$ cat src/rtl/uart_receiver.sv
`default_nettype none
// ============================================================================
// Module      : uart_receiver
// Description : 8E1 UART receiver with run-time baud selection. Good frames
//               update DataOut; parity or framing errors pulse Mreset for one
//               clock so the remote transmitter can be reset or retried.
// Revision    : 1.0 - initial release
// ============================================================================
module uart_receiver #(
    parameter int unsigned DIV0 = 434,
    parameter int unsigned DIV1 = 217,
    parameter int unsigned DIV2 = 109,
    parameter int unsigned DIV3 = 72,
    parameter int unsigned DIV4 = 36
) (
    input  logic       clk,
    input  logic       reset,
    input  logic       Rx_in,
    input  logic [2:0] BC,
    output logic [7:0] DataOut,
    output logic       Mreset
);

    localparam int CNT_W = 16;

    typedef enum logic [2:0] {
        S_IDLE      = 3'd0,
        S_START     = 3'd1,
        S_DATA      = 3'd2,
        S_PARITY    = 3'd3,
        S_STOP      = 3'd4,
        S_WAIT_HIGH = 3'd5
    } state_t;

    state_t             state_q, state_d;
    logic               rx_meta_q;
    logic               rx_sync_q;
    logic [CNT_W-1:0]   div_q, div_d;
    logic [CNT_W-1:0]   cnt_q, cnt_d;
    logic [2:0]         bit_idx_q, bit_idx_d;
    logic [7:0]         shift_q, shift_d;
    logic               par_q, par_d;
    logic [7:0]         data_out_q, data_out_d;
    logic               mreset_q, mreset_d;

    logic [CNT_W-1:0]   div_sel;
    logic [CNT_W-1:0]   half_div;
    logic               bit_done;
    logic               half_done;
    logic               frame_good;

    // Baud divisor decode; unlisted codes fall back to the default rate
    always_comb begin
        div_sel = CNT_W'(DIV0);
        case (BC)
            3'b001:  div_sel = CNT_W'(DIV1);
            3'b010:  div_sel = CNT_W'(DIV2);
            3'b011:  div_sel = CNT_W'(DIV3);
            3'b100:  div_sel = CNT_W'(DIV4);
            default: div_sel = CNT_W'(DIV0);
        endcase
    end

    assign half_div   = div_q >> 1;
    assign half_done  = (cnt_q == half_div - CNT_W'(1));
    assign bit_done   = (cnt_q == div_q - CNT_W'(1));
    // Even parity: data XOR parity must be zero, and stop must be high
    assign frame_good = rx_sync_q && ((^shift_q ^ par_q) == 1'b0);

    // Two-flop synchronizer for the asynchronous serial line
    always_ff @(posedge clk) begin
        if (!reset) begin
            rx_meta_q <= 1'b1;
            rx_sync_q <= 1'b1;
        end else begin
            rx_meta_q <= Rx_in;
            rx_sync_q <= rx_meta_q;
        end
    end

    // Receiver state and datapath registers
    always_ff @(posedge clk) begin
        if (!reset) begin
            state_q    <= S_IDLE;
            div_q      <= CNT_W'(DIV0);
            cnt_q      <= '0;
            bit_idx_q  <= '0;
            shift_q    <= '0;
            par_q      <= 1'b0;
            data_out_q <= 8'h00;
            mreset_q   <= 1'b0;
        end else begin
            state_q    <= state_d;
            div_q      <= div_d;
            cnt_q      <= cnt_d;
            bit_idx_q  <= bit_idx_d;
            shift_q    <= shift_d;
            par_q      <= par_d;
            data_out_q <= data_out_d;
            mreset_q   <= mreset_d;
        end
    end

    // Next-state and datapath logic; all samples are taken at mid-bit
    always_comb begin
        state_d    = state_q;
        div_d      = div_q;
        cnt_d      = cnt_q + CNT_W'(1);
        bit_idx_d  = bit_idx_q;
        shift_d    = shift_q;
        par_d      = par_q;
        data_out_d = data_out_q;
        mreset_d   = 1'b0;

        case (state_q)
            S_IDLE: begin
                // Divisor only follows BC between frames
                div_d     = div_sel;
                cnt_d     = '0;
                bit_idx_d = '0;
                if (!rx_sync_q) begin
                    state_d = S_START;
                end
            end
            S_START: begin
                if (half_done) begin
                    cnt_d   = '0;
                    state_d = rx_sync_q ? S_IDLE : S_DATA;
                end
            end
            S_DATA: begin
                if (bit_done) begin
                    cnt_d     = '0;
                    shift_d   = {rx_sync_q, shift_q[7:1]};
                    bit_idx_d = bit_idx_q + 3'd1;
                    if (bit_idx_q == 3'd7) begin
                        state_d = S_PARITY;
                    end
                end
            end
            S_PARITY: begin
                if (bit_done) begin
                    cnt_d   = '0;
                    par_d   = rx_sync_q;
                    state_d = S_STOP;
                end
            end
            S_STOP: begin
                if (bit_done) begin
                    cnt_d = '0;
                    if (frame_good) begin
                        data_out_d = shift_q;
                    end else begin
                        mreset_d = 1'b1;
                    end
                    // A low stop bit means the line may be held low; do not
                    // re-arm start detection until it returns high
                    state_d = rx_sync_q ? S_IDLE : S_WAIT_HIGH;
                end
            end
            S_WAIT_HIGH: begin
                cnt_d = '0;
                if (rx_sync_q) begin
                    state_d = S_IDLE;
                end
            end
            default: begin
                state_d = S_IDLE;
                cnt_d   = '0;
            end
        endcase
    end

    assign DataOut = data_out_q;
    assign Mreset  = mreset_q;

endmodule
`default_nettype wire

$ cat config.mk
export PLATFORM = ihp-sg13g2
export DESIGN_NAME = uart_receiver
export DESIGN_NICKNAME = d
export VERILOG_FILES = /design/src/rtl/uart_receiver.sv
export SDC_FILE = /design/constraint.sdc
export NUM_CORES = 1
export LEC_CHECK = 0
export ABC_AREA = 1
export BUFFER_PORTS_ARGS = -buffer_cell sg13g2_buf_2
export CORE_AREA = 20 20 133 136
export CTS_CLUSTER_DIAMETER = 120
export DETAILED_ROUTE_END_ITERATION = 16
export DIE_AREA = 0 0 153 156
export SLEW_MARGIN = 40
export SYNTH_ARGS = -nofsm -noshare
export SYNTH_HDL_FRONTEND = slang
export SYNTH_SLANG_ARGS = --single-unit
$ cat constraint.sdc
create_clock -name clk -period 4.3 [get_ports clk]
set_clock_uncertainty 0.15 [all_clocks]
set_input_delay 0.43 -clock clk [delete_from_list [all_inputs] [get_ports clk]]
set_output_delay 0.43 -clock clk [all_outputs]
set_load 0.02 [all_outputs]
== Word-level counts from Yosys, hierarchy flattened ==
Index checks and enable logic that the tools add are counted.
Word-level totals
  register bits after elaboration: 58
  output and inout port bits: 9
Operators by class
  add/sub/neg operators: 4
  equality and inequality tests: 19
  muxes and demuxes: 17
  bitwise gates (word level): 2
  reduce and logical (&&, ||, !) cells: 11
Operators with widths (number)
  case mux 9 bit (4 select lines): 1
  equality test 16 bit: 2
  two-way mux 16 bit: 2
  case mux 16 bit (2 select lines): 1
  two-way mux 3 bit: 9
  case mux 3 bit (6 select lines): 1
  adder 16 x 1 -> 16 bit, second input constant: 1
  subtractor 15 x 1 -> 16 bit, second input constant: 1
  subtractor 16 x 1 -> 16 bit, second input constant: 1
  != test 2 bit, second input constant: 7
  equality test 3 x 2 -> 1 bit, second input constant: 4
  equality test 3 bit, second input constant: 4
  parity 8 bit: 1
  AND reduction 7 bit: 1
  equality test 3 x 1 -> 1 bit, second input constant: 2
  case mux 3 bit (2 select lines): 1
  AND reduction 2 bit: 3
  AND reduction 3 bit: 2
  adder 3 x 1 -> 3 bit, second input constant: 1
  logical NOT 3 bit: 1
  OR reduction 3 bit: 1
  two-way mux 2 bit: 1
  nonzero test 2 bit: 1
  logical AND 1 bit: 1
  other kinds (3): 3

== Logic depth before layout (Yosys ltp) ==
Gate-level depths: netlist (run 1).
  word-level depth: 5
  gate-level depth with buffers: 15
  mapped depth without buffers: 15

== Least setup slack after synthesis (run 1) ==
Ideal clock, no wire load.
  path type: register to register
  start point: register div_q[1]
  end point: register bit_idx_q[2]
  arrival: 1.417 ns
  data required time: 4.024 ns
  setup slack: 2.608 ns
  cell stages (with the launch flop): 14
  path buffers: 0
  clock period less this slack: 1.692 ns
  cells stage by stage: dfrbpq_1 -> nor2_2 -> nand2_2 -> nor2_2 -> nand3_1 -> nand2_1 -> xnor2_1 -> nor2_1 -> nand3_1 -> nor2b_2 -> inv_4 -> nand2_2 -> nand2_2 -> a21oi_2
Between the ends
  cells in the longest elaborated chain, start to end: 4
Ends and longest elaborated chain
  start: declaration: RTL line 38  | logic [CNT_W-1:0] div_q, div_d;
  start signal: assignment: RTL line 85  | div_q <= CNT_W'(DIV0);
  start signal: assignment: RTL line 94  | div_q <= div_d;
  subtractor 16 x 1 -> 16 bit: RTL line 66  | assign bit_done = (cnt_q == div_q - CNT_W'(1));
  equality test 16 bit: RTL line 66
  != test 2 bit (no source line)
  AND reduction 2 bit (no source line)
  end signal: assignment: RTL line 96  | bit_idx_q <= bit_idx_d;
  end: declaration: RTL line 40  | logic [2:0] bit_idx_q, bit_idx_d;
No other way between the ends.
A chain may end at the register's enable or synchronous reset.

== Worst setup path in the final report (run 1) ==
  start point: register div_q[1]
  end point: register shift_q[6]
Between the ends
  cells in the longest elaborated chain, start to end: 3
Ends and longest elaborated chain
  subtractor 16 x 1 -> 16 bit: RTL line 66
  equality test 16 bit: RTL line 66
  AND reduction 2 bit (no source line)
  end signal: assignment: RTL line 97  | shift_q <= shift_d;
  end: declaration: RTL line 41  | logic [7:0] shift_q, shift_d;
No other way between the ends.

==> results.cfg, run 1 <==
[synthesis]
yosysTopAreaCell = dfrbpq_1
ys.flop_type = dfrbpq_1
syn_area_sq_mm = 0.00500
yosysSeqAreaShare_pct = 47.0
synth_cell_types = 25
ys_ff_latch = 48
postSynthAreaPerCell_sq_um = 13.9
synthTopCellsByCount = nand2_1 (59), nor2_1 (55), dfrbpq_1 (48)
synth.most_common_cell = nand2_1
syn-instance-count = 361
synth.area.top_cells = dfrbpq_1 (47%), nand2_1 (8.6%), nor2_1 (8.0%)
yosysTopAreaCellShare_pct = 47.0
ys_warn_count = 1

[setup_path]
crit_path_start = div_q[1]$_SDFFE_PN1P_
worstReg2RegEnd = shift_q[6]$_SDFFE_PN0P_
end_kind = flip-flop
r2r_start = div_q[1]$_SDFFE_PN1P_
crit_end = shift_q[6]$_SDFFE_PN0P_
start_kind = flip-flop
crit_fanout = 8
reg2regPathDepth = 13
crit_required_ns = 4.27
path_class = flip-flop to flip-flop
critical_path_arrival_ns = 2.01
ff2ff_setup_slack_ns = 2.26

[pwr]
leakagePower_nw = 429
ir_worst_vdd_mv = 2.82
p_per_area_mw_per_mm2 = 208

[route]
ant_nets = 0
drt-pass1-iter-count = 4
drc = 0
totalWireLength_um = 7660
wire_per_inst_um = 17.7
drt_iter0_drc = 153
viasPerCell = 5.46
vias = 2368

[die]
die_area_sq_mm = 0.0239
die_h_um = 156
die_x_um = 153
io_pins = 15
core_area_sq_mm = 0.0124
tap_cells = 0
start_util_pct = 40.4
rows = 29

[grt]
overflow = 0
grt_max_degree = 9
antenna_found_initial = 0
grt_pass1_wl_um = 13000
first_global_vias = 2351
grt.total_usage_pct = 4.71

[timing]
drv_fanout = 0
finalHoldViolCount = 0
drv_slew = 0
post-route-min-period_ns = 2.04
max_freq_mhz = 490
fin_crit_sh_pct = 47.4
setup_violations = 0
fin_tns_setup_ns = 0
rsz0062_at_grt = false
fin_ws_ns = 2.26
slew_headroom_pct = 80.8
worst_pin_slew_ns = 0.481

[finish]
final_cell_area_sq_mm = 0.00562
area_growth_pct = 12.4
nNetsFinal = 442
fill_cells = 797
drive_gt1_share_pct = 8.99
antenna_cells = 0

[clock_tree]
clkTransAtPathRegs_ns = 0.05
cts_buffer_depth = 2
post_cts_resize_count = 0
postCtsSetupBuffers = 0
ctsHoldBuffers = 0
cts_tree = done
cts_num_sinks = 48
worstSkewPairLatency_ns = 0.24
cts_made_buffers = 9
htreeDepth = 3
cts_root_buf = buf_4

[place]
gp_congestion = 0.463
numPortBuffers = 14
dp_slack_ns = 2.26
place_hpwl_um = 5940
post_dp_cell_area_sq_mm = 0.00549

[outcome]
outcome = complete, no violations

[hold_path]
min_path_type = flip-flop to flip-flop

[flow_run]
drv_cap = 0
-- layer usage --
metal,wire [um],up-vias,global-route usage (%)
Metal5,0,-,0
Metal4,178,0,0
Metal3,3440,41,7.56
Metal2,4050,1024,11.8
Metal1,-,1303,-
-- worst max-delay path, cell delays in order (launching register included) --
cell and delay, ns:
dfrbpq_1 0.26, nor2_2 0.15, nand2_2 0.08, nor2_2 0.07, nand3_1 0.18, nand2_1 0.08
xnor2_1 0.09, nor2_1 0.07, nand3_1 0.20, nor2b_2 0.23, inv_4 0.06, buf_1 0.12
o21ai_1 0.11, a21oi_1 0.05
-- power by group --
| part | internal, mW | switching (mW) |
|---|---|---|
| Sequential | 0.648 | 0.0316 |
| Clock | 0.0769 | 0.0959 |
| Combinational | 0.117 | 0.200 |
| Total | 0.841 | 0.327 |
-- cells in the final DEF (no fill, tap or decap), drive strengths merged --
master,instances
nand3,24
nor2b,7
dfrbpq,48
xnor2,18
nor3,35
xor2,2
nand2b,5
tiehi,48
nor4,2
a22oi,1
inv,43
nor2,58
and2,1
nand4,4
buf,29
o21ai,16
nand2,65
a21oi,27
or2,1
-- flip-flops by register name, summed over array words and instances (netlist names) --
signal     count
DataOut        8
Mreset         1
bit_idx_q      3
cnt_q         16
div_q          6
par_q          1
rx_meta_q      1
rx_sync_q      1
shift_q        8
state_q        3
-- per-stage QoR --
stage               instances  util, %  total power [mW]  hold WS, ns
detailed placement        425     44.4              1.00        0.108
global placement          425     44.4             0.999        0.105
finish                    434     45.5              1.17        0.120
global route              434     45.5              1.24        0.144
floorplan                 408        -             0.930        0.103
CTS                       434     45.5              1.18        0.120
-- worst min path at each step --
stage / startpoint / end / slack, ns / cells past startpoint
3_3_place_gp: rx_meta_q$_SDFF_PN1_ / rx_sync_q$_SDFF_PN1_ / 0.10 / 1
2_1_floorplan: rx_meta_q$_SDFF_PN1_ / rx_sync_q$_SDFF_PN1_ / 0.10 / 1
6_report: rx_meta_q$_SDFF_PN1_ / rx_sync_q$_SDFF_PN1_ / 0.12 / 1
4_1_cts: rx_meta_q$_SDFF_PN1_ / rx_sync_q$_SDFF_PN1_ / 0.12 / 1
5_1_grt: rx_meta_q$_SDFF_PN1_ / rx_sync_q$_SDFF_PN1_ / 0.14 / 1
3_5_place_dp: rx_meta_q$_SDFF_PN1_ / rx_sync_q$_SDFF_PN1_ / 0.11 / 1
-- cells by family (layout without fill, tap and decap cells) --
logic type,Yosys count,after routing,synth area share (%)
other cells,1,48,0.145
buf+inv,46,72,5.33
xor+xnor,20,20,5.81
flops,48,48,47.0
simple gates,202,202,33.6
compound gates,44,44,8.13
-- area by class of cell --
cell class,count,area (sq um),area share (%)
Clock buffer,9,131,2.32
Inverter,43,245,4.36
Tie cell,48,348,6.20
Multi-Input combinational cell,266,2380,42.3
Sequential cell,48,2350,41.8
Timing Repair Buffer,20,171,3.03
Note: power is estimated with default switching activity, not from simulation.
==> run 2, diff against run 1 <==
Clock period 4.3 ns to 2.1 ns, I/O delays scaled along.
==> run 2 against run 1 <==
Net effect:
- combinational power increased by 110%
- final area increased by 1.6%
- sequential power increased by 100%
- die area unchanged
- final cell count increased by 1.8%
- via count increased by 2.3%
- critical path type unchanged
==> results.cfg, run 2 (synthesis results as in run 1) <==
[outcome]
outcome = complete, no violations

[place]
gp_congestion = 0.463
post_dp_cell_area_sq_mm = 0.00552
dp_slack_ns = 0.161
numPortBuffers = 14
place_hpwl_um = 6240

[die]
core_area_sq_mm = 0.0124
rows = 29
die_x_um = 153
io_pins = 15
die_area_sq_mm = 0.0239
start_util_pct = 40.4
tap_cells = 0
die_h_um = 156

[timing]
rsz0062_at_grt = false
holdWs_ns = 0.0477
worst_pin_slew_ns = 0.280
max_freq_mhz = 526
setup_violations = 0
fin_tns_setup_ns = 0
drv_slew = 0
post-route-min-period_ns = 1.90
slew_headroom_pct = 88.8
drv_fanout = 0
fin_ws_ns = 0.198
finalHoldViolCount = 0
fin_crit_sh_pct = 90.6

[finish]
area_growth_pct = 14.3
seq_area_sq_mm = 0.00235
max_flop_register = cnt_q
largest_reg_flops = 16
fill_cells = 781
nNetsFinal = 450
multi_input_area_sq_mm = 0.00239
antenna_cells = 0
drive_gt1_share_pct = 9.95
final_cell_mix = nand2_1 (58), nor2_1 (54), dfrbpq_1 (48), tiehi (48), inv_1 (41)
final_cell_area_sq_mm = 0.00571
final_common_cell = nand2_1

[setup_path]
crit_slowest_cell = dfrbpq_1
ff2ff_setup_slack_ns = 0.20
crit_fanout = 7
critical_path_arrival_ns = 1.85
crit_family = simple AND/OR/NAND/NOR gates
end_kind = flip-flop
cpMostUsedCell = nand2_1
path_buf_inv = 1
max_stage_delay_ns = 0.26
start_kind = flip-flop
crit_chain = nor2_2 -> nand4_1 -> nand2_1 -> nand2_1 -> nand2_1 -> nand2_1 -> nor2_1 -> nand3_1 -> nor2b_2 -> buf_1 -> o21ai_1 -> a21oi_1
path_class = flip-flop to flip-flop
crit_required_ns = 2.05

[grt]
first_global_vias = 2362
overflow = 0
grt.total_usage_pct = 4.81
grt_max_degree = 9
grt_pass1_wl_um = 13400
antenna_found_initial = 0

[pwr]
pwr-share-clk_pct = 14.7
swShare_pct = 28.1
p_per_area_mw_per_mm2 = 423
ir_worst_vdd_mv = 3.89
leakagePower_nw = 428
p_int_mw = 1.74
p_seq_share_pct = 57.5
p_switching_mw = 0.679
totalPowerFinal_mw = 2.42
p_comb_share_pct = 27.8

[route]
drt_iter0_drc = 138
viasPerCell = 5.48
route.metal3.wl_um = 3410
drt-pass1-iter-count = 4
wl_metal2_um = 4250
wire_per_inst_um = 18.1
ant_nets = 0
drc = 0
totalWireLength_um = 8020
dr_wl_metal4_um = 319
vias = 2422

[clock_tree]
cts_root_buf = buf_4
clkTransAtPathRegs_ns = 0.05
worstSkewPairLatency_ns = 0.23
htreeDepth = 3
cts_buffer_depth = 2
cts_num_sinks = 48
cts_tree = done
cts_made_buffers = 9

[hold_path]
min_path_type = input port to flip-flop

[flow_run]
drv_cap = 0
run 2: final cells by class:
class / instances / area share, %
tie cells: 48 / 6.10
inverters: 43 / 4.29
flip-flops and latches: 48 / 41.2
multi-input cells: 266 / 41.9
clock buffers: 9 / 2.29
repair buffers: 28 / 4.29
run 2: metal layers:
| metal | track usage (%) | vias up | share of wire [%] |
|---|---|---|---|
| Metal5 | 0 | - | 0.51 |
| Metal4 | 0 | 4 | 4.0 |
| Metal3 | 7.27 | 62 | 42 |
| Metal2 | 12.7 | 1037 | 53 |
| Metal1 | - | 1319 | - |
run 2: worst paths after layout:
kind	start	end	depth (start not counted)
max	div_q[1]$_SDFFE_PN1P_	shift_q[5]$_SDFFE_PN0P_	12
min	reset	shift_q[3]$_SDFFE_PN0P_	3
max reg2reg	div_q[1]$_SDFFE_PN1P_	shift_q[5]$_SDFFE_PN0P_	12
min reg2reg	rx_meta_q$_SDFF_PN1_	rx_sync_q$_SDFF_PN1_	1
run 2: what timing repair did:
item,in CTS,in global routing
hold buffers,1,0
resized for setup,0,4
endpoints found under the setup margin,0,18
hold endpoints to repair,1,0
setup buffers,0,3
run 2: worst register-to-register path: stages (launching register included):
cell and delay [ns]:
dfrbpq_1 0.26, nor2_2 0.15, nand4_1 0.22, nand2_1 0.09
nand2_1 0.07, nand2_1 0.05, nand2_1 0.06, nor2_1 0.06
nand3_1 0.16, nor2b_2 0.17, buf_1 0.16, o21ai_1 0.08
a21oi_1 0.08
run 2: through the flow:
step	instances	utilization, %
after floorplan	408	-
after global placement	429	44.6
after detailed placement	429	44.6
after CTS	439	45.8
after global routing	442	46.2
final	442	46.2
run 2: power groups by stage:
stage | Clock, mW | Sequential, mW | Combinational, mW
2_1_floorplan | 0 | 1.39 | 0.515
3_3_place_gp | 0 | 1.41 | 0.646
3_5_place_dp | 0 | 1.41 | 0.652
4_1_cts | 0.375 | 1.39 | 0.656
5_1_grt | 0.405 | 1.40 | 0.759
6_report | 0.354 | 1.39 | 0.672
==> run 3, diff against run 2 <==
Settings changed: CELL_PAD_IN_SITES_DETAIL_PLACEMENT set to 0, CELL_PAD_IN_SITES_GLOBAL_PLACEMENT set to 1, PLACE_DENSITY_LB_ADDON set to 0.1.
==> run 3 against run 2 <==
Net effect:
- setup slack better by 0.049 ns
- final cell count increased by 0.68%
- non-clock buffer count increased by 3
- via count is 3.9% lower
- critical path type unchanged
- register-to-register slack better by 0.05 ns
- combinational power about the same
==> results.cfg, run 3 (synthesis results as in run 1) <==
[clock_tree]
cts_buffer_depth = 2
cts_root_buf = buf_4
cts_tree = done
htreeDepth = 3
cts_num_sinks = 48
clkTransAtPathRegs_ns = 0.05
cts_made_buffers = 9
worstSkewPairLatency_ns = 0.23

[route]
wire_per_inst_um = 17.8
viasPerCell = 5.23
ant_nets = 0
totalWireLength_um = 7940
drt-pass1-iter-count = 4
vias = 2328
drc = 0
drt_iter0_drc = 79

[pwr]
p_per_area_mw_per_mm2 = 421
leakagePower_nw = 424
p_seq_share_pct = 57.3
swShare_pct = 28.1
p_int_mw = 1.73
p_comb_share_pct = 28.0
pwr-share-clk_pct = 14.7
ir_worst_vdd_mv = 5.62
p_switching_mw = 0.678

[timing]
holdWs_ns = 0.0355
post-route-min-period_ns = 1.85
slew_headroom_pct = 89.3
rsz0062_at_grt = false
fin_crit_sh_pct = 88.2
worst_pin_slew_ns = 0.268
setup_violations = 0
drv_fanout = 0
finalHoldViolCount = 0
fin_ws_ns = 0.248
drv_slew = 0
fin_tns_setup_ns = 0
max_freq_mhz = 540

[grt]
first_global_vias = 2455
grt_pass1_wl_um = 13400
antenna_found_initial = 0
grt.total_usage_pct = 4.88
grt_max_degree = 9
overflow = 0

[setup_path]
worstReg2RegEnd = DataOut[6]$_SDFFE_PN0P_
ff2ff_setup_slack_ns = 0.25
crit_fanout = 7
critical_path_arrival_ns = 1.81
reg2regPathDepth = 17
path_class = flip-flop to flip-flop
end_kind = flip-flop
crit_end = DataOut[6]$_SDFFE_PN0P_
r2r_start = div_q[1]$_SDFFE_PN1P_
start_kind = flip-flop
crit_path_start = div_q[1]$_SDFFE_PN1P_
crit_required_ns = 2.06

[die]
rows = 29
core_area_sq_mm = 0.0124
die_x_um = 153
io_pins = 15
die_h_um = 156
tap_cells = 0
start_util_pct = 40.4
die_area_sq_mm = 0.0239

[place]
gp_congestion = 0.481
numPortBuffers = 14
place_hpwl_um = 6300
dp_slack_ns = 0.143

[finish]
final_common_cell = nand2_1
antenna_cells = 0
area_growth_pct = 14.6
drive_gt1_share_pct = 9.44
final_cell_mix = nand2_1 (59), nor2_1 (55), dfrbpq_1 (48), tiehi (48), inv_1 (41)
largest_reg_flops = 16
max_flop_register = cnt_q
nNetsFinal = 453

[hold_path]
min_path_type = input port to flip-flop

[outcome]
outcome = complete, no violations

[flow_run]
drv_cap = 0
-- run 3: what timing repair did --
item	CTS	global route
hold endpoints to repair	1	0
setup buffers	0	4
hold buffers	1	0
setup endpoints to repair	0	17
gates resized for setup	0	1
-- run 3: cell type report --
class                   instances  area, sq um
fillers                       792         6630
flip-flops and latches         48         2350
tie cells                      48          348
multi-input cells             266         2380
repair buffers                 31          274
inverters                      43          245
clock buffers                   9          131
-- run 3: through the flow --
stage,util (%),total power [mW],instances,area (sq um)
finish,46.4,2.41,445,5730
detailed placement,44.8,2.07,431,5530
floorplan,-,1.90,408,5340
global placement,44.8,2.09,431,5530
global route,46.4,2.56,445,5730
CTS,45.9,2.44,441,5680
-- run 3: how the worst min path moves through the flow --
stage	depth (start not counted)	startpoint	slack, ns	to
4_1_cts	2	reset	0.04	rx_meta_q$_SDFF_PN1_
5_1_grt	2	reset	0.04	rx_meta_q$_SDFF_PN1_
6_report	2	reset	0.04	rx_meta_q$_SDFF_PN1_
3_3_place_gp	1	rx_meta_q$_SDFF_PN1_	0.11	rx_sync_q$_SDFF_PN1_
2_1_floorplan	1	rx_meta_q$_SDFF_PN1_	0.10	rx_sync_q$_SDFF_PN1_
3_5_place_dp	1	rx_meta_q$_SDFF_PN1_	0.11	rx_sync_q$_SDFF_PN1_
-- run 3: power by group through the flow --
stage | combinational [mW] | clock, mW | sequential (mW)
2_1_floorplan | 0.515 | 0 | 1.39
5_1_grt | 0.767 | 0.405 | 1.39
6_report | 0.675 | 0.355 | 1.38
3_3_place_gp | 0.687 | 0 | 1.40
3_5_place_dp | 0.672 | 0 | 1.40
4_1_cts | 0.677 | 0.376 | 1.38
-- run 3: layer usage --
metal	wire length [um]	up-vias	global-route usage, %
Metal1	-	1330	-
Metal2	3970	988	11.3
Metal3	3880	10	8.56
Metal4	84	0	0
Metal5	0	-	0
-- run 3: worst max-delay path: stages (launching register included) --
cell and delay, ns:
dfrbpq_1 0.29, nor2_2 0.12, nand2_2 0.05, nor2_2 0.04, nand3_1 0.04, buf_4 0.11
buf_1 0.07, nand2_1 0.07, nand2_1 0.05, nand2_1 0.05, nor2b_1 0.06, nand3_1 0.09
buf_4 0.10, nor2b_1 0.08, nand2_2 0.09, buf_1 0.14, nor2_1 0.10, nor3_2 0.05
